`src/rtl/fetch_sequencer.sv`:
```
// Fetch-stage sequencer: owns the fetch PC, drives a single-outstanding
// instruction-memory handshake and feeds instructions/control into IF/ID.
module fetch_sequencer #(
    parameter int               XLEN     = 32,
    parameter logic [XLEN-1:0]  RESET_PC = '0,
    parameter int               CNT_W    = 16
) (
    input  logic             clk,
    input  logic             rst,
    input  logic             PCSrcE,
    input  logic [XLEN-1:0]  PCTargetE,
    input  logic             HazStallD,
    input  logic             HazFlushD,
    output logic             imem_req,
    output logic [XLEN-1:0]  imem_addr,
    input  logic             imem_ack,
    input  logic [31:0]      imem_rdata,
    output logic [31:0]      InstrF,
    output logic [XLEN-1:0]  PCF,
    output logic             StallF,
    output logic             StallD,
    output logic             FlushD,
    output logic [CNT_W-1:0] wait_cycles
);

    localparam logic [31:0] NOP = 32'h0000_0013;

    typedef enum logic [1:0] {
        BOOT  = 2'd0,
        FETCH = 2'd1,
        HOLD  = 2'd2,
        DROP  = 2'd3
    } state_t;

    state_t            state_q, state_d;
    logic [XLEN-1:0]   pc_q, pc_d;
    logic [XLEN-1:0]   addr_q, addr_d;
    logic [31:0]       buf_instr_q, buf_instr_d;
    logic [XLEN-1:0]   buf_pc_q, buf_pc_d;
    logic [CNT_W-1:0]  wait_q, wait_d;

    logic [XLEN-1:0]   target;
    logic [XLEN-1:0]   pc_plus4;
    logic              deliver;

    assign target   = {PCTargetE[XLEN-1:2], 2'b00};
    assign pc_plus4 = pc_q + XLEN'(4);

    always_comb begin
        state_d     = state_q;
        pc_d        = pc_q;
        addr_d      = addr_q;
        buf_instr_d = buf_instr_q;
        buf_pc_d    = buf_pc_q;
        wait_d      = wait_q;
        deliver     = 1'b0;
        imem_req    = 1'b0;
        InstrF      = NOP;
        PCF         = pc_q;

        case (state_q)
            BOOT: state_d = FETCH;

            FETCH: begin
                imem_req = 1'b1;
                if (PCSrcE) begin
                    pc_d = target;
                    if (imem_ack) addr_d  = target;
                    else          state_d = DROP;
                end else if (imem_ack && !HazStallD) begin
                    deliver = 1'b1;
                    InstrF  = imem_rdata;
                    PCF     = addr_q;
                    pc_d    = pc_plus4;
                    addr_d  = pc_plus4;
                end else if (imem_ack) begin
                    buf_instr_d = imem_rdata;
                    buf_pc_d    = addr_q;
                    state_d     = HOLD;
                end
            end

            HOLD: begin
                if (PCSrcE) begin
                    pc_d    = target;
                    addr_d  = target;
                    state_d = FETCH;
                end else if (!HazStallD) begin
                    deliver = 1'b1;
                    InstrF  = buf_instr_q;
                    PCF     = buf_pc_q;
                    pc_d    = pc_plus4;
                    addr_d  = pc_plus4;
                    state_d = FETCH;
                end
            end

            DROP: begin
                // Keep the abandoned request alive until memory completes it.
                imem_req = 1'b1;
                if (PCSrcE) pc_d = target;
                if (imem_ack) begin
                    addr_d  = pc_d;
                    state_d = FETCH;
                end
            end

            default: state_d = BOOT;
        endcase

        if (imem_req && !imem_ack && (wait_q != '1))
            wait_d = wait_q + CNT_W'(1);
    end

    always_ff @(posedge clk or negedge rst) begin
        if (!rst) begin
            state_q     <= BOOT;
            pc_q        <= RESET_PC;
            addr_q      <= RESET_PC;
            buf_instr_q <= NOP;
            buf_pc_q    <= RESET_PC;
            wait_q      <= '0;
        end else begin
            state_q     <= state_d;
            pc_q        <= pc_d;
            addr_q      <= addr_d;
            buf_instr_q <= buf_instr_d;
            buf_pc_q    <= buf_pc_d;
            wait_q      <= wait_d;
        end
    end

    assign imem_addr   = addr_q;
    assign StallF      = !deliver;
    assign StallD      = HazStallD;
    assign FlushD      = PCSrcE | HazFlushD | (!HazStallD & !deliver);
    assign wait_cycles = wait_q;

endmodule

```
`config.mk`:
```
export PLATFORM = ihp-sg13g2
export DESIGN_NAME = fetch_sequencer
export DESIGN_NICKNAME = d
export VERILOG_FILES = /design/src/rtl/fetch_sequencer.sv
export SDC_FILE = /design/constraint.sdc
export NUM_CORES = 1
export LEC_CHECK = 0
export BUFFER_PORTS_ARGS = -buffer_cell sg13g2_buf_2
export CORE_MARGIN = 35
export CORE_UTILIZATION = 31
export CTS_CLUSTER_DIAMETER = 80
export DETAILED_ROUTE_END_ITERATION = 10
export SYNTH_ARGS = -nofsm -noshare
export SYNTH_HDL_FRONTEND = slang
export SYNTH_SLANG_ARGS = --single-unit
```
`constraint.sdc`:
```
create_clock -name clk -period 1.6 [get_ports clk]
set_input_delay 0.32 -clock clk [delete_from_list [all_inputs] [get_ports clk]]
set_output_delay 0.32 -clock clk [all_outputs]
set_load 0.05 [all_outputs]
```
== Yosys cells after proc, flatten, opt, wreduce, memory -nomap -nowiden ==
Index checks and enable logic that the tools add are counted.

* Multiplexer cells: 34
* Equality and inequality tests: 11
* Add/subtract/negate cells: 2
* Bitwise gates (word level): 5
* Reductions and logical operators: 13

{| class="wikitable"
|+ Operators with widths
! operator !! count
|-
| two-way mux 32 bit || 16
|-
| case mux 32 bit (3 select lines) || 2
|-
| case mux 32 bit (2 select lines) || 2
|-
| adder 32 x 3 -> 32 bit (second input constant) || 1
|-
| != test 3 bit (second input constant) || 6
|-
| adder 16 x 1 -> 16 bit (second input constant) || 1
|-
| != test 16 bit (second input constant) || 1
|-
| two-way mux 2 bit || 7
|-
| AND reduction 5 bit || 2
|-
| case mux 2 bit (4 select lines) || 1
|-
| two-way mux 1 bit || 5
|-
| == test 2 bit (second input constant) || 2
|-
| AND reduction 4 bit || 1
|-
| logical AND 1 bit || 3
|-
| zero test 1 bit || 3
|-
| AND reduction 3 bit || 1
|-
| nonzero test 3 bit || 1
|-
| == test 2 x 1 -> 1 bit (second input constant) || 1
|-
| zero test 2 bit || 1
|-
| != test 2 bit (second input constant) || 1
|-
| inverter 1 bit || 2
|-
| OR 1 bit || 2
|-
| case mux 1 bit (2 select lines) || 1
|-
| OR reduction 2 bit || 1
|-
| AND 1 bit || 1
|}

* Register bits after elaboration: 146

== Longest topological paths before layout ==
Gate-level depths: netlist of the first run.

* Depth after elaboration: 8
* Depth in mapped cells: 9
* Depth with buffers taken out: 5

== Least setup slack after synthesis of the first run ==
Ideal clock, no wire load.

* Path type: register to output
* Start point: register state_q[0]
* End point: output port PCF[10]
* Arrival time: 1.389 ns
* Data required time: 1.280 ns
* Cell stages (with the launch flop): 7
* Path slack: -0.109 ns
* Cell sequence: dfrbpq_1 buf_1 nor4_2 nor2_1 inv_1 buf_1 o21ai_1

* Cells in the longest elaborated chain, start to end: 2
* Elaborated cells on any way between the ends: 3
* Those cells by class: eq/ne: 2; mux: 1

{| class="wikitable"
|+ RTL lines
! element !! RTL line !! source
|-
| start: declaration || 35 || <nowiki>state_t state_q, state_d;</nowiki>
|-
| start signal: assignment || 124 || <nowiki>state_q <= state_d;</nowiki>
|-
| == test 2 bit / == test 2 x 1 -> 1 bit (equally long branches) || 61 || <nowiki>case (state_q)</nowiki>
|-
| case mux 32 bit (2 select lines) * || 61 ||
|-
| end: declaration || 19 || <nowiki>output logic [XLEN-1:0] PCF,</nowiki>
|}

Mark *: on every way between the ends. The rest lies on a longest branch, timed or not.

== Worst setup path in the final report of the first run ==
* Start point: register state_q[1]
* End point: output port PCF[5]

Same word-level chain as after synthesis.

==> flow_summary.rst, run 1 <==
.. list-table::
   :header-rows: 1

   * - Metric
     - Value
   * - Setup repair after global routing missed its margin
     - true
   * - Register area
     - 7160 sq um
   * - Maximum VDD drop
     - 11500 uV
   * - Ranking of synthesized cells by instance count
     - sg13g2_dfrbpq_1, sg13g2_inv_1, sg13g2_mux2_1
   * - Data arrival at the endpoint of the critical path
     - 1.46 ns
   * - Buffers on Ports
     - 183
   * - Number of buffers added to fix hold violations after cts
     - 0
   * - Worst-Margin Slew
     - 0.331 ns
   * - Maxcap violations
     - 0
   * - Final period util
     - 111%
   * - Die Wd
     - 288 um
   * - Gr ovfl total
     - 0
   * - Pins over their fanout limit
     - 1
   * - Number of distinct standard cells referenced by the synthesized netlist
     - 35
   * - Syn. warnings
     - 1
   * - Non-filler cells, final
     - 1239
   * - Tot GR Track Use
     - 6.56%
   * - Endpoint kind of the worst setup timing path
     - output pin
   * - Number of inserted diodes
     - 0
   * - Power per Cell Area
     - 666 nW/um^2
   * - Outcome
     - finished with violations
   * - Count of fill cells added during filler insertion
     - 2724
   * - Number of cells traversed by the worst register-to-register path
     - 7
   * - Most frequently used flop master after synthesis
     - sg13g2_dfrbpq_1
   * - Pins Over Slew Limit
     - 0
   * - Cell area after synthesis
     - 14800 sq um
   * - Dominant cell type by area after synthesis
     - sg13g2_dfrbpq_1
   * - Global-route wire length before repair
     - 62.9 mm
   * - Final setup TNS
     - -9.57 ns
   * - Die Footprint
     - 83200 sq um
   * - Number of search-and-repair iterations in the first detailed-routing pass
     - 4
   * - Ratio of cells with drive above 1 in the final layout
     - a little over a quarter
   * - Required time of the critical path
     - 1.28 ns
   * - Final hold vios
     - 0
   * - Top fanout value on the critical path
     - 6
   * - Flip-flop and latch count after synthesis
     - 146
   * - Violation count after the first detailed-routing iteration
     - 418
   * - Share of the synthesized area in the top cell type
     - 48.3%
   * - Peak Freq
     - between 0.5 and 0.6 GHz
   * - H-Tree Depth
     - 5
   * - Root Buffer Master
     - sg13g2_buf_8
   * - Setup violators final
     - between 60 and 70
   * - Startpoint of the worst setup timing path
     - state_q[1]
   * - Die height
     - 288 um
   * - CTS tree
     - built
   * - Hold WC Path Type
     - input port to flip-flop
   * - Count of antenna-violating nets left after detailed routing
     - 0
   * - Clock insertion delay at the later pin of the skew report
     - 0.37 ns
   * - Reg-to-reg endpoint
     - imem_addr[24]
   * - Gate count of the mapped netlist
     - 880
   * - Launch point of the worst reg-to-reg path
     - state_q[0]
   * - CP startpoint kind
     - flip-flop
   * - Number of global-route vias before repair
     - 8257
   * - Final core utilization
     - 44.1%
   * - Sequential element share of the synthesized area
     - 48.3%
   * - Placer's final routability congestion estimate
     - just under 0.6
   * - Max-slew headroom
     - around 87%
   * - Number of nets in the finished design
     - 1296
   * - Placement row count
     - 57
   * - Synthesized area per cell
     - 16.8 sq um
   * - Failing checks
     - fanout limit, setup timing
   * - Final Worst Setup Slack
     - -0.182 ns
   * - Clock buffer count from CTS
     - 49
   * - Pleak
     - around 1800 nW
   * - Multi-input combinational cell area
     - 6490 sq um
   * - Number of top-level design ports
     - 186
   * - Most repeated cell in the gate-level netlist after synthesis
     - sg13g2_dfrbpq_1
   * - Class of the most critical setup path
     - flip-flop to output pin
   * - Half-perimeter wire length after detailed placement
     - 33.5 mm
   * - DRC violation count after routing
     - 0
   * - Leading cell types by total area after synthesis
     - sg13g2_dfrbpq_1, sg13g2_mux2_1, sg13g2_a22oi_1, sg13g2_o21ai_1, sg13g2_inv_1
   * - Vias
     - 8035
   * - Largest net degree at the start of global routing
     - 17
   * - Clock Skews
     - roughly 0.0065 ns
   * - Area Overhead vs Synth
     - 40.1%
   * - Final Routed Wirelength
     - 42.9 mm
   * - Wire length per cell
     - 34.6 um
   * - Total instance count after detailed placement
     - ~1200
   * - Number of well-tap cells placed
     - 0
   * - Post-DR vias/cell
     - 6.49
   * - Clock sink total
     - 146
   * - Clock Tree Buf Depth
     - 3
   * - Min cycle time layout
     - 1.78 ns
   * - Worst setup path endpoint
     - PCF[5]
   * - Initial antenna violation count
     - 0
   * - Core region area
     - 47100 sq um
   * - Reg2reg setup slack
     - 0.14 ns
   * - Syn nets
     - 950
   * - Clk slew on worst S/H paths
     - 0.03 ns
   * - Initial Utilization
     - 31.4%
-- worst max-delay path, stage by stage, from the launching register on --
cell	delay, ns
sg13g2_dfrbpq_2	0.19
sg13g2_nand3b_1	0.14
sg13g2_nor3_2	0.15
sg13g2_buf_4	0.16
sg13g2_buf_2	0.13
sg13g2_a22oi_1	0.08
sg13g2_o21ai_1	0.07
sg13g2_buf_4	0.16
-- how the worst min path moves through the flow --
stage	from	cells past startpoint	endpoint	slack, ns
after floorplan	pc_q[0]	2	pc_q[0]	0.27
after global placement	wait_cycles[10]	1	wait_cycles[10]	0.28
after detailed placement	wait_cycles[10]	1	wait_cycles[10]	0.29
after CTS	imem_rdata[4]	2	buf_instr_q[4]	0.06
after global routing	imem_rdata[4]	2	buf_instr_q[4]	0.05
final	imem_rdata[4]	2	buf_instr_q[4]	0.09
-- through the flow --
stage                     hold WS, ns  worst slack, ns  power (W)  instance area [sq um]
after floorplan                 0.270           0.0451    0.00827                  14800
after global placement          0.283          -0.0589    0.00924                  17700
after detailed placement        0.286           -0.256    0.00929                  17700
after CTS                      0.0625           -0.193     0.0138                  20400
after global routing           0.0509           -0.302     0.0143                  20700
final                          0.0889           -0.182     0.0138                  20700
-- per-layer routing --
metal	vias up	routed length (um)	track usage, %
Metal5	-	12	0
Metal1	3963	-	-
Metal2	3838	20900	15.1
Metal3	230	20600	11.4
Metal4	4	1330	0.0604
-- where the power goes --
part / total [W] / internal, W / switching (W)
combinational: 0.00285 / 0.00116 / 0.00168
clock: 0.00436 / 0.00300 / 0.00136
sequential: 0.00659 / 0.00614 / 0.000452
-- registers in the layout, indices dropped and copies added (netlist names) --
signal       count
buf_instr_q     32
buf_pc_q        32
imem_addr       32
pc_q            32
wait_cycles     16
state_q          2
-- layout by cell type (no fill, tap or decap), types with 26 or more instances in the layout --
cell type / instances
sg13g2_buf_4: 45
sg13g2_nor2_1: 58
sg13g2_buf_2: 142
sg13g2_buf_16: 35
sg13g2_a22oi_1: 78
sg13g2_nand2_1: 38
sg13g2_buf_1: 106
sg13g2_xnor2_1: 28
sg13g2_nand3_1: 33
sg13g2_inv_1: 93
sg13g2_o21ai_1: 75
sg13g2_dfrbpq_1: 144
sg13g2_buf_8: 95
sg13g2_nand4_1: 26
sg13g2_mux2_1: 82
-- area by class of cell --
cell class,instances,area share [%]
Clock buffer,50,7.29
Multi-Input combinational cell,572,31.3
Sequential cell,146,34.5
Clock inverter,14,0.368
Inverter,84,2.27
Timing Repair Buffer,373,24.2
-- cells by family (layout without fill, tap and decap cells) --
logic type | Yosys count | count (layout) | synth area share, %
AOI/OAI and AO/OA | 203 | 203 | 14.5
xor gates and xnor gates | 30 | 30 | 2.94
buffers and inverters | 162 | 521 | 7.87
DFF | 146 | 146 | 48.3
muxes | 82 | 82 | 10.1
and+or+nand+nor | 257 | 257 | 16.3
-- timing repair --
| action | in CTS | in global routing |
|---|---|---|
| endpoints found under the setup margin | 69 | 77 |
| setup buffers | 8 | 7 |
| resized for setup | 131 | 36 |
| pin swaps | 41 | 22 |
No activity file was read; power rests on OpenSTA's default activity.
==> run 2: changes to the inputs <==
--- a/config.mk
+++ b/config.mk
@@ -6,7 +6,6 @@
 export NUM_CORES = 1
 export LEC_CHECK = 0
 export BUFFER_PORTS_ARGS = -buffer_cell sg13g2_buf_2
-export CORE_MARGIN = 35
 export CORE_UTILIZATION = 31
 export CTS_CLUSTER_DIAMETER = 80
 export DETAILED_ROUTE_END_ITERATION = 10
==> flow_summary.rst, run 2 (synthesis results as in run 1) <==
.. list-table::
   :header-rows: 1

   * - Metric
     - Value
   * - Outcome
     - finished with violations (unchanged)
   * - Failing checks
     - fanout limit, setup timing (unchanged)
   * - Largest net degree at the start of global routing
     - 17 (unchanged)
   * - Metal3 Usage GRT
     - 13.0% (was 11.4%)
   * - Clock sink total
     - 146 (unchanged)
   * - Largest stage delay on the critical path
     - 0.19 ns (about the same)
   * - Area Overhead vs Synth
     - 38.1% (was 40.1%)
   * - Reg2reg setup slack
     - 0.11 ns (was 0.14 ns)
   * - Hold path endpoint
     - buf_instr_q[0] (was buf_instr_q[4])
   * - Buffers on Ports
     - 183 (unchanged)
   * - Pins Over Slew Limit
     - 0 (unchanged)
   * - Ratio of cells with drive above 1 in the final layout
     - 26.9% (was 27.1%)
   * - H-Tree Depth
     - 5 (unchanged)
   * - Setup repair after global routing missed its margin
     - true (unchanged)
   * - Clk slew on worst S/H paths
     - 0.03 ns (about the same)
   * - Final setup TNS
     - -5.35 ns (was -9.57 ns)
   * - Required time of the critical path
     - 1.28 ns (about the same)
   * - Count of fill cells added during filler insertion
     - 2746 (was 2724)
   * - Metal3 wire length
     - 17.9 mm (was 20.6 mm)
   * - Tot GR Track Use
     - 7.72% (was 6.56%)
   * - Number of cells on the worst hold path
     - 2 (unchanged)
   * - Maximum VDD drop
     - 15800 uV (was 11500 uV)
   * - Half-perimeter wire length after detailed placement
     - 29.8 mm (was 33.5 mm)
   * - Placement row count
     - 57 (unchanged)
   * - Hold WC Path Type
     - input port to flip-flop (unchanged)
   * - Top fanout value on the critical path
     - 8 (was 6)
   * - Vias
     - 7704 (was 8035)
   * - Number of search-and-repair iterations in the first detailed-routing pass
     - 5 (was 4)
   * - Final period util
     - 110% (was 111%)
   * - Sequence of cells on the critical path
     - inv_1 > nor4_2 > buf_4 > buf_8 > buf_8 > buf_4 > a22oi_1 > inv_1 > buf_8 (was nand3b_1 > nor3_2 > buf_4 > buf_2 > a22oi_1 > o21ai_1 > buf_4)
   * - Number of top-level design ports
     - 186 (unchanged)
   * - Category of cells accounting for the largest share of critical-path delay
     - buffers and inverters (unchanged)
   * - Reg-to-reg endpoint
     - imem_addr[15] (was imem_addr[24])
   * - CTS tree
     - built (unchanged)
   * - Metal4 WL
     - 1.02 mm (was 1.33 mm)
   * - Wire length per cell
     - 31.2 um (was 34.6 um)
   * - Die Wd
     - 253 um (was 288 um)
   * - Root Buffer Master
     - sg13g2_buf_8 (unchanged)
   * - Post-layout power
     - 0.0137 W (was 0.0138 W)
   * - Number of nets in the finished design
     - 1292 (was 1296)
   * - Core region area
     - 47000 sq um (was 47100 sq um)
   * - Global routing Metal4 resource utilization
     - 0.0270% (was 0.0604%)
   * - Worst-Margin Slew
     - 0.351 ns (was 0.331 ns)
   * - Die Footprint
     - 64300 sq um (was 83200 sq um)
   * - CP startpoint kind
     - flip-flop (unchanged)
   * - Metal2 Wirelength
     - 19.6 mm (was 20.9 mm)
   * - Violation count after the first detailed-routing iteration
     - 454 (was 418)
   * - Number of buffers added to fix hold violations after cts
     - 0 (unchanged)
   * - Class of the most critical setup path
     - flip-flop to output pin (unchanged)
   * - Max-slew headroom
     - 86.0% (was 86.8%)
   * - Number of inserted diodes
     - 0 (unchanged)
   * - Initial Utilization
     - 31.5% (was 31.4%)
   * - Pleak
     - 1840 nW (about the same)
   * - Maxcap violations
     - 0 (unchanged)
   * - Gr ovfl total
     - 0 (unchanged)
   * - Power per Cell Area
     - 669 nW/um^2 (was 666 nW/um^2)
   * - Setup violators final
     - 65 (unchanged)
   * - Pins over their fanout limit
     - 1 (unchanged)
   * - Global routing Metal2 resource utilization
     - 18.4% (was 15.1%)
   * - DRC violation count after routing
     - 0 (unchanged)
   * - Slowest stage cell on the critical path
     - sg13g2_dfrbpq_2 (unchanged)
   * - Data arrival at the endpoint of the critical path
     - 1.43 ns (was 1.46 ns)
   * - Peak Freq
     - 0.570 GHz (was 0.561 GHz)
   * - Final Routed Wirelength
     - 38.6 mm (was 42.9 mm)
   * - Endpoint kind of the worst setup timing path
     - output pin (unchanged)
   * - Buffering stage count on the worst path with inverters included
     - 7 (was 3)
   * - Global-route wire length before repair
     - 57.5 mm (was 62.9 mm)
   * - Top Usage Layer GRT
     - Metal2 (unchanged)
   * - Commonest non-fill, non-tap cells in the layout
     - sg13g2_buf_2, sg13g2_dfrbpq_1, sg13g2_buf_1 (was sg13g2_dfrbpq_1, sg13g2_buf_2, sg13g2_buf_1)
   * - Most Frequent Cell on Critical Path
     - sg13g2_buf_8 (was sg13g2_buf_4)
   * - Clock insertion delay at the later pin of the skew report
     - 0.37 ns (about the same)
   * - Clock Skews
     - 0.0114 ns (was 0.00654 ns)
   * - Hold Startpoint
     - imem_rdata[0] (was imem_rdata[4])
   * - Number of cells traversed by the worst register-to-register path
     - 8 (was 7)
   * - Min cycle time layout
     - 1.75 ns (was 1.78 ns)
   * - Final Worst Setup Slack
     - -0.154 ns (was -0.182 ns)
   * - Number of well-tap cells placed
     - 0 (unchanged)
   * - Initial antenna violation count
     - 0 (unchanged)
   * - Placer's final routability congestion estimate
     - 0.569 (was 0.579)
   * - Clock buffer count from CTS
     - 49 (unchanged)
   * - Most common library cell in the layout ignoring fill and taps
     - sg13g2_buf_2 (was sg13g2_dfrbpq_1)
   * - Final hold vios
     - 0 (unchanged)
   * - Die height
     - 253 um (was 288 um)
   * - Number of global-route vias before repair
     - 8089 (was 8257)
   * - Post-DR vias/cell
     - 6.24 (was 6.49)
   * - Clock Tree Buf Depth
     - 3 (unchanged)
   * - Launch point of the worst reg-to-reg path
     - state_q[1] (was state_q[0])
   * - Count of antenna-violating nets left after detailed routing
     - 0 (unchanged)
## run 2: changes by cell type in the layout (fill, tap and decap cells not counted), moves of 2 or more
cell | previous run | this run
sg13g2_buf_2 | 142 | 148
sg13g2_inv_1 | 93 | 95
sg13g2_buf_16 | 35 | 27
sg13g2_buf_1 | 106 | 101
sg13g2_buf_8 | 95 | 98
## run 2: how the worst max path moves through the flow
stage | startpoint | to | slack, ns | cells past startpoint
2_1_floorplan | state_q[0] | PCF[10] | 0.05 | 6
3_3_place_gp | PCSrcE | PCF[7] | -0.05 | 8
3_5_place_dp | PCSrcE | PCF[7] | -0.05 | 8
4_1_cts | state_q[1] | PCF[7] | -0.22 | 7
5_1_grt | state_q[1] | InstrF[24] | -0.25 | 9
6_report | state_q[1] | InstrF[24] | -0.15 | 9
## run 2: cell type report
type	instances	area (sq um)	share of cell area (%)
Clock inverter	14	76.2	0.373
Multi-Input combinational cell	572	6480	31.7
Clock buffer	49	1500	7.36
Sequential cell	146	7160	35.0
Inverter	84	463	2.26
Timing Repair Buffer	369	4750	23.2
## run 2: stage by stage
stage	std cells	worst slack [ns]	area (sq um)	util [%]	hold slack [ns]
floorplan	880	0.0451	14800	-	0.270
global placement	1159	-0.0450	17600	37.5	0.281
detailed placement	1159	-0.0538	17600	37.5	0.286
CTS	1228	-0.217	20100	42.9	0.0655
global route	1234	-0.252	20400	43.5	0.0563
finish	1234	-0.154	20400	43.5	0.0932
## run 2: routing by layer
layer	vias up	part of all wire [%]
Metal1	3961	-
Metal2	3572	51
Metal3	169	46
Metal4	2	2.6
Metal5	-	0.080
## run 2: repair_timing
| item | 4_1_cts | 5_1_grt |
|---|---|---|
| setup buffers | 6 | 6 |
| setup endpoints to repair | 66 | 68 |
| pin swaps | 24 | 37 |
| resized for setup | 124 | 27 |
## run 2: power by group
part / switching [W] / internal (W) / total [W]
registers: 0.000443 / 0.00614 / 0.00659
clock network: 0.00135 / 0.00299 / 0.00434
logic: 0.00162 / 0.00113 / 0.00274
total: 0.00341 / 0.0103 / 0.0137
==> run 3: changes to the inputs <==
--- a/config.mk
+++ b/config.mk
@@ -5,10 +5,12 @@
 export SDC_FILE = /design/constraint.sdc
 export NUM_CORES = 1
 export LEC_CHECK = 0
+export ABC_AREA = 1
 export BUFFER_PORTS_ARGS = -buffer_cell sg13g2_buf_2
 export CORE_UTILIZATION = 31
 export CTS_CLUSTER_DIAMETER = 80
 export DETAILED_ROUTE_END_ITERATION = 10
+export PLACE_DENSITY_LB_ADDON = 0.2
 export SYNTH_ARGS = -nofsm -noshare
 export SYNTH_HDL_FRONTEND = slang
 export SYNTH_SLANG_ARGS = --single-unit
==> constraint.sdc (replaced) <==
create_clock -name clk -period 1.6 [get_ports clk]
set_input_delay 0.32 -clock clk [delete_from_list [all_inputs] [get_ports clk]]
set_output_delay 0.32 -clock clk [all_outputs]
set_load 0.005 [all_outputs]
==> flow_summary.rst, run 3 <==
.. list-table::
   :header-rows: 1

   * - Metric
     - Value
   * - Half-perimeter wire length after detailed placement
     - 30.1 mm (was 29.8 mm)
   * - Worst hold-check slack
     - 0.0957 ns (was 0.0932 ns)
   * - Reg-to-reg endpoint
     - wait_cycles[5] (was imem_addr[15])
   * - Peak Freq
     - 0.604 GHz (was 0.570 GHz)
   * - Vias
     - 8333 (was 7704)
   * - Leading cell types by total area after synthesis
     - sg13g2_dfrbpq_1, sg13g2_nand2_1, sg13g2_a21oi_1, sg13g2_o21ai_1, sg13g2_nor2_1 (was sg13g2_dfrbpq_1, sg13g2_mux2_1, sg13g2_a22oi_1, sg13g2_o21ai_1, sg13g2_inv_1)
   * - Number of buffers added to fix hold violations after cts
     - 0 (unchanged)
   * - Category of cells accounting for the largest share of critical-path delay
     - buffers and inverters (unchanged)
   * - Ratio of cells with drive above 1 in the final layout
     - 27.6% (was 26.9%)
   * - Number of global-route vias before repair
     - 8649 (was 8089)
   * - Required time of the critical path
     - 1.28 ns (about the same)
   * - Endpoint kind of the worst setup timing path
     - output pin (unchanged)
   * - Die Footprint
     - 65500 sq um (was 64300 sq um)
   * - Syn. warnings
     - 1 (unchanged)
   * - Reg2reg setup slack
     - 0.10 ns (was 0.11 ns)
   * - Wire length per cell
     - 25.4 um (was 31.2 um)
   * - Top fanout value on the critical path
     - 8 (unchanged)
   * - Violation count after the first detailed-routing iteration
     - 397 (was 454)
   * - Final period util
     - 104% (was 110%)
   * - Ranking of synthesized cells by instance count
     - sg13g2_nand2_1, sg13g2_dfrbpq_1, sg13g2_inv_1 (was sg13g2_dfrbpq_1, sg13g2_inv_1, sg13g2_mux2_1)
   * - Placer's final routability congestion estimate
     - 0.486 (was 0.569)
   * - Tot GR Track Use
     - 7.76% (was 7.72%)
   * - Max-slew headroom
     - 89.9% (was 86.0%)
   * - Die Wd
     - 256 um (was 253 um)
   * - Setup repair after global routing missed its margin
     - true (unchanged)
   * - Setup violators final
     - 47 (was 65)
   * - Number of inserted diodes
     - 0 (unchanged)
   * - Clock buffer count from CTS
     - 49 (unchanged)
   * - Most Frequent Cell on Critical Path
     - sg13g2_buf_8 (unchanged)
   * - Largest stage delay on the critical path
     - 0.19 ns (about the same)
   * - Number of nets in the finished design
     - 1578 (was 1292)
   * - CP startpoint kind
     - flip-flop (unchanged)
   * - Final Worst Setup Slack
     - -0.0566 ns (was -0.154 ns)
   * - Number of search-and-repair iterations in the first detailed-routing pass
     - 4 (was 5)
   * - Number of top-level design ports
     - 186 (unchanged)
   * - Hold Startpoint
     - imem_rdata[4] (was imem_rdata[0])
   * - Initial antenna violation count
     - 0 (unchanged)
   * - Flip-flop and latch count after synthesis
     - 146 (unchanged)
   * - Global-route wire length before repair
     - 59.1 mm (was 57.5 mm)
   * - Pins Over Slew Limit
     - 0 (unchanged)
   * - Clock sink total
     - 146 (unchanged)
   * - Hold WC Path Type
     - input port to flip-flop (unchanged)
   * - Pins over their fanout limit
     - 1 (unchanged)
   * - Global routing Metal4 resource utilization
     - 0.00661% (was 0.0270%)
   * - Clock insertion delay at the later pin of the skew report
     - 0.37 ns (about the same)
   * - Outcome
     - finished with violations (unchanged)
   * - Number of cells traversed by the worst register-to-register path
     - 14 (was 8)
   * - Final Routed Wirelength
     - 38.7 mm (was 38.6 mm)
   * - Gr ovfl total
     - 0 (unchanged)
   * - Global routing Metal2 resource utilization
     - 18.9% (was 18.4%)
   * - Largest net degree at the start of global routing
     - 17 (unchanged)
   * - Initial Utilization
     - 31.3% (was 31.5%)
   * - Root Buffer Master
     - sg13g2_buf_8 (unchanged)
   * - Count of fill cells added during filler insertion
     - 3077 (was 2746)
   * - Data arrival at the endpoint of the critical path
     - 1.34 ns (was 1.43 ns)
   * - Number of distinct standard cells referenced by the synthesized netlist
     - 26 (was 35)
   * - Power per Cell Area
     - 872 nW/um^2 (was 669 nW/um^2)
   * - Buffering stage count on the worst path with inverters included
     - 5 (was 7)
   * - DRC violation count after routing
     - 0 (unchanged)
   * - Most common library cell in the layout ignoring fill and taps
     - sg13g2_buf_2 (unchanged)
   * - Number of stages on the worst setup path
     - 9 (unchanged)
   * - Maximum VDD drop
     - 97100 uV (was 15800 uV)
   * - Gate count of the mapped netlist
     - 1129 (was 880)
   * - Sequential element share of the synthesized area
     - 47.2% (was 48.3%)
   * - Number of well-tap cells placed
     - 0 (unchanged)
   * - Commonest non-fill, non-tap cells in the layout
     - sg13g2_buf_2, sg13g2_nand2_1, sg13g2_dfrbpq_1 (was sg13g2_buf_2, sg13g2_dfrbpq_1, sg13g2_buf_1)
   * - Maxcap violations
     - 0 (unchanged)
   * - Metal3 Usage GRT
     - 12.7% (was 13.0%)
   * - Count of antenna-violating nets left after detailed routing
     - 0 (unchanged)
   * - Min cycle time layout
     - 1.66 ns (was 1.75 ns)
   * - Area Overhead vs Synth
     - 37.1% (was 38.1%)
   * - Hold path endpoint
     - buf_instr_q[4] (was buf_instr_q[0])
   * - Cell area after synthesis
     - 15100 sq um (was 14800 sq um)
   * - Buffers on Ports
     - 183 (unchanged)
   * - Final hold vios
     - 0 (unchanged)
   * - Placement row count
     - 58 (was 57)
   * - Pleak
     - 1860 nW (was 1840 nW)
   * - Slowest stage cell on the critical path
     - sg13g2_dfrbpq_2 (unchanged)
   * - Number of cells on the worst hold path
     - 2 (unchanged)
   * - Sequence of cells on the critical path
     - nor2b_2 > nand3_1 > inv_2 > buf_4 > buf_8 > buf_8 > nand2_1 > o21ai_1 > buf_2 (was inv_1 > nor4_2 > buf_4 > buf_8 > buf_8 > buf_4 > a22oi_1 > inv_1 > buf_8)
   * - Share of the synthesized area in the top cell type
     - 47.2% (was 48.3%)
   * - Most repeated cell in the gate-level netlist after synthesis
     - sg13g2_nand2_1 (was sg13g2_dfrbpq_1)
   * - Launch point of the worst reg-to-reg path
     - wait_cycles[3] (was state_q[1])
   * - H-Tree Depth
     - 5 (unchanged)
   * - Dominant cell type by area after synthesis
     - sg13g2_dfrbpq_1 (unchanged)
   * - Top Usage Layer GRT
     - Metal2 (unchanged)
   * - Post-DP Area
     - 18500 sq um (was 17600 sq um)
   * - Most frequently used flop master after synthesis
     - sg13g2_dfrbpq_1 (unchanged)
   * - Clk slew on worst S/H paths
     - 0.03 ns (about the same)
   * - Post-DR vias/cell
     - 5.48 (was 6.24)
   * - Clock Skews
     - 0.00741 ns (was 0.0114 ns)
   * - Class of the most critical setup path
     - flip-flop to output pin (unchanged)
   * - Syn nets
     - 1199 (was 950)
   * - Die height
     - 256 um (was 253 um)
   * - Failing checks
     - fanout limit, setup timing (unchanged)
   * - Clock Tree Buf Depth
     - 3 (unchanged)
   * - Post-route cell area
     - 20700 sq um (was 20400 sq um)
   * - CTS tree
     - built (unchanged)
   * - Core region area
     - 48300 sq um (was 47000 sq um)
   * - Worst-Margin Slew
     - 0.253 ns (was 0.351 ns)
   * - Synthesized area per cell
     - 13.4 sq um (was 16.8 sq um)
==> run 3: changes by cell type in the layout (fill, tap and decap cells not counted), sizes merged, moves of 17 or more <==
cell and change:
nand2 +203, a21oi +109, mux2 -78, a22oi -65
nor2 +57, inv +48, o21ai +48, nand3 +47
buf +43, a221oi -23, nand4 -19, xnor2 -18
nor4 -17
==> run 3: repair_timing <==
item                                    CTS  global route
endpoints found under the setup margin   71           105
pin swaps                                14            34
setup buffers                             9            23
gates resized for setup                  55            39
hold endpoints to repair                  0             0
==> run 3: logic make-up after synthesis <==
logic type / synth area share [%]
AOI/OAI and AO/OA: 15.9
xor gates and xnor gates: 1.63
and+or+nand+nor: 25.6
muxes: 0.479
DFF: 47.2
buffers and inverters: 9.14
==> run 3: final cells by class <==
type / count / area [sq um] / share of cell area (%)
clock buffers: 49 / 1500 / 7.25
clock inverters: 14 / 76.2 / 0.367
inverters: 132 / 742 / 3.58
multi-input cells: 767 / 6790 / 32.7
flip-flops and latches: 146 / 7160 / 34.5
repair buffers: 412 / 4470 / 21.6
==> run 3: where the power goes <==
part           internal [W]  total, W  switching [W]
clock               0.00299   0.00438        0.00139
sequential          0.00707   0.00775       0.000680
combinational       0.00282   0.00595        0.00313
==> run 3: metal layers <==
metal | vias to the layer above | wire length, um
Metal4 | 0 | 346
Metal1 | 4536 | -
Metal3 | 76 | 17500
Metal5 | - | 0
Metal2 | 3721 | 20800
==> run 3: per-stage QoR <==
stage / setup slack (ns) / TNS (ns) / std cells / utilization [%] / power [W]
6_report: -0.0566 / -1.36 / 1520 / 43.0 / 0.0181
5_1_grt: -0.211 / -10.79 / 1520 / 43.0 / 0.0192
4_1_cts: -0.102 / -4.09 / 1497 / 42.3 / 0.0181
3_5_place_dp: -0.117 / -7.15 / 1426 / 38.2 / 0.0133
3_3_place_gp: -0.117 / -7.92 / 1426 / 38.2 / 0.0133
2_1_floorplan: 0.0369 / 0 / 1129 / - / 0.0104
==> run 3: how the worst max path moves through the flow <==
| stage | startpoint | end | slack (ns) |
|---|---|---|---|
| global route | state_q[1] | PCF[11] | -0.21 |
| CTS | state_q[1] | InstrF[2] | -0.10 |
| finish | state_q[1] | InstrF[8] | -0.06 |
| global placement | imem_ack | buf_instr_q[25] | -0.12 |
| detailed placement | imem_ack | buf_instr_q[0] | -0.12 |
| floorplan | wait_cycles[0] | wait_cycles[9] | 0.04 |
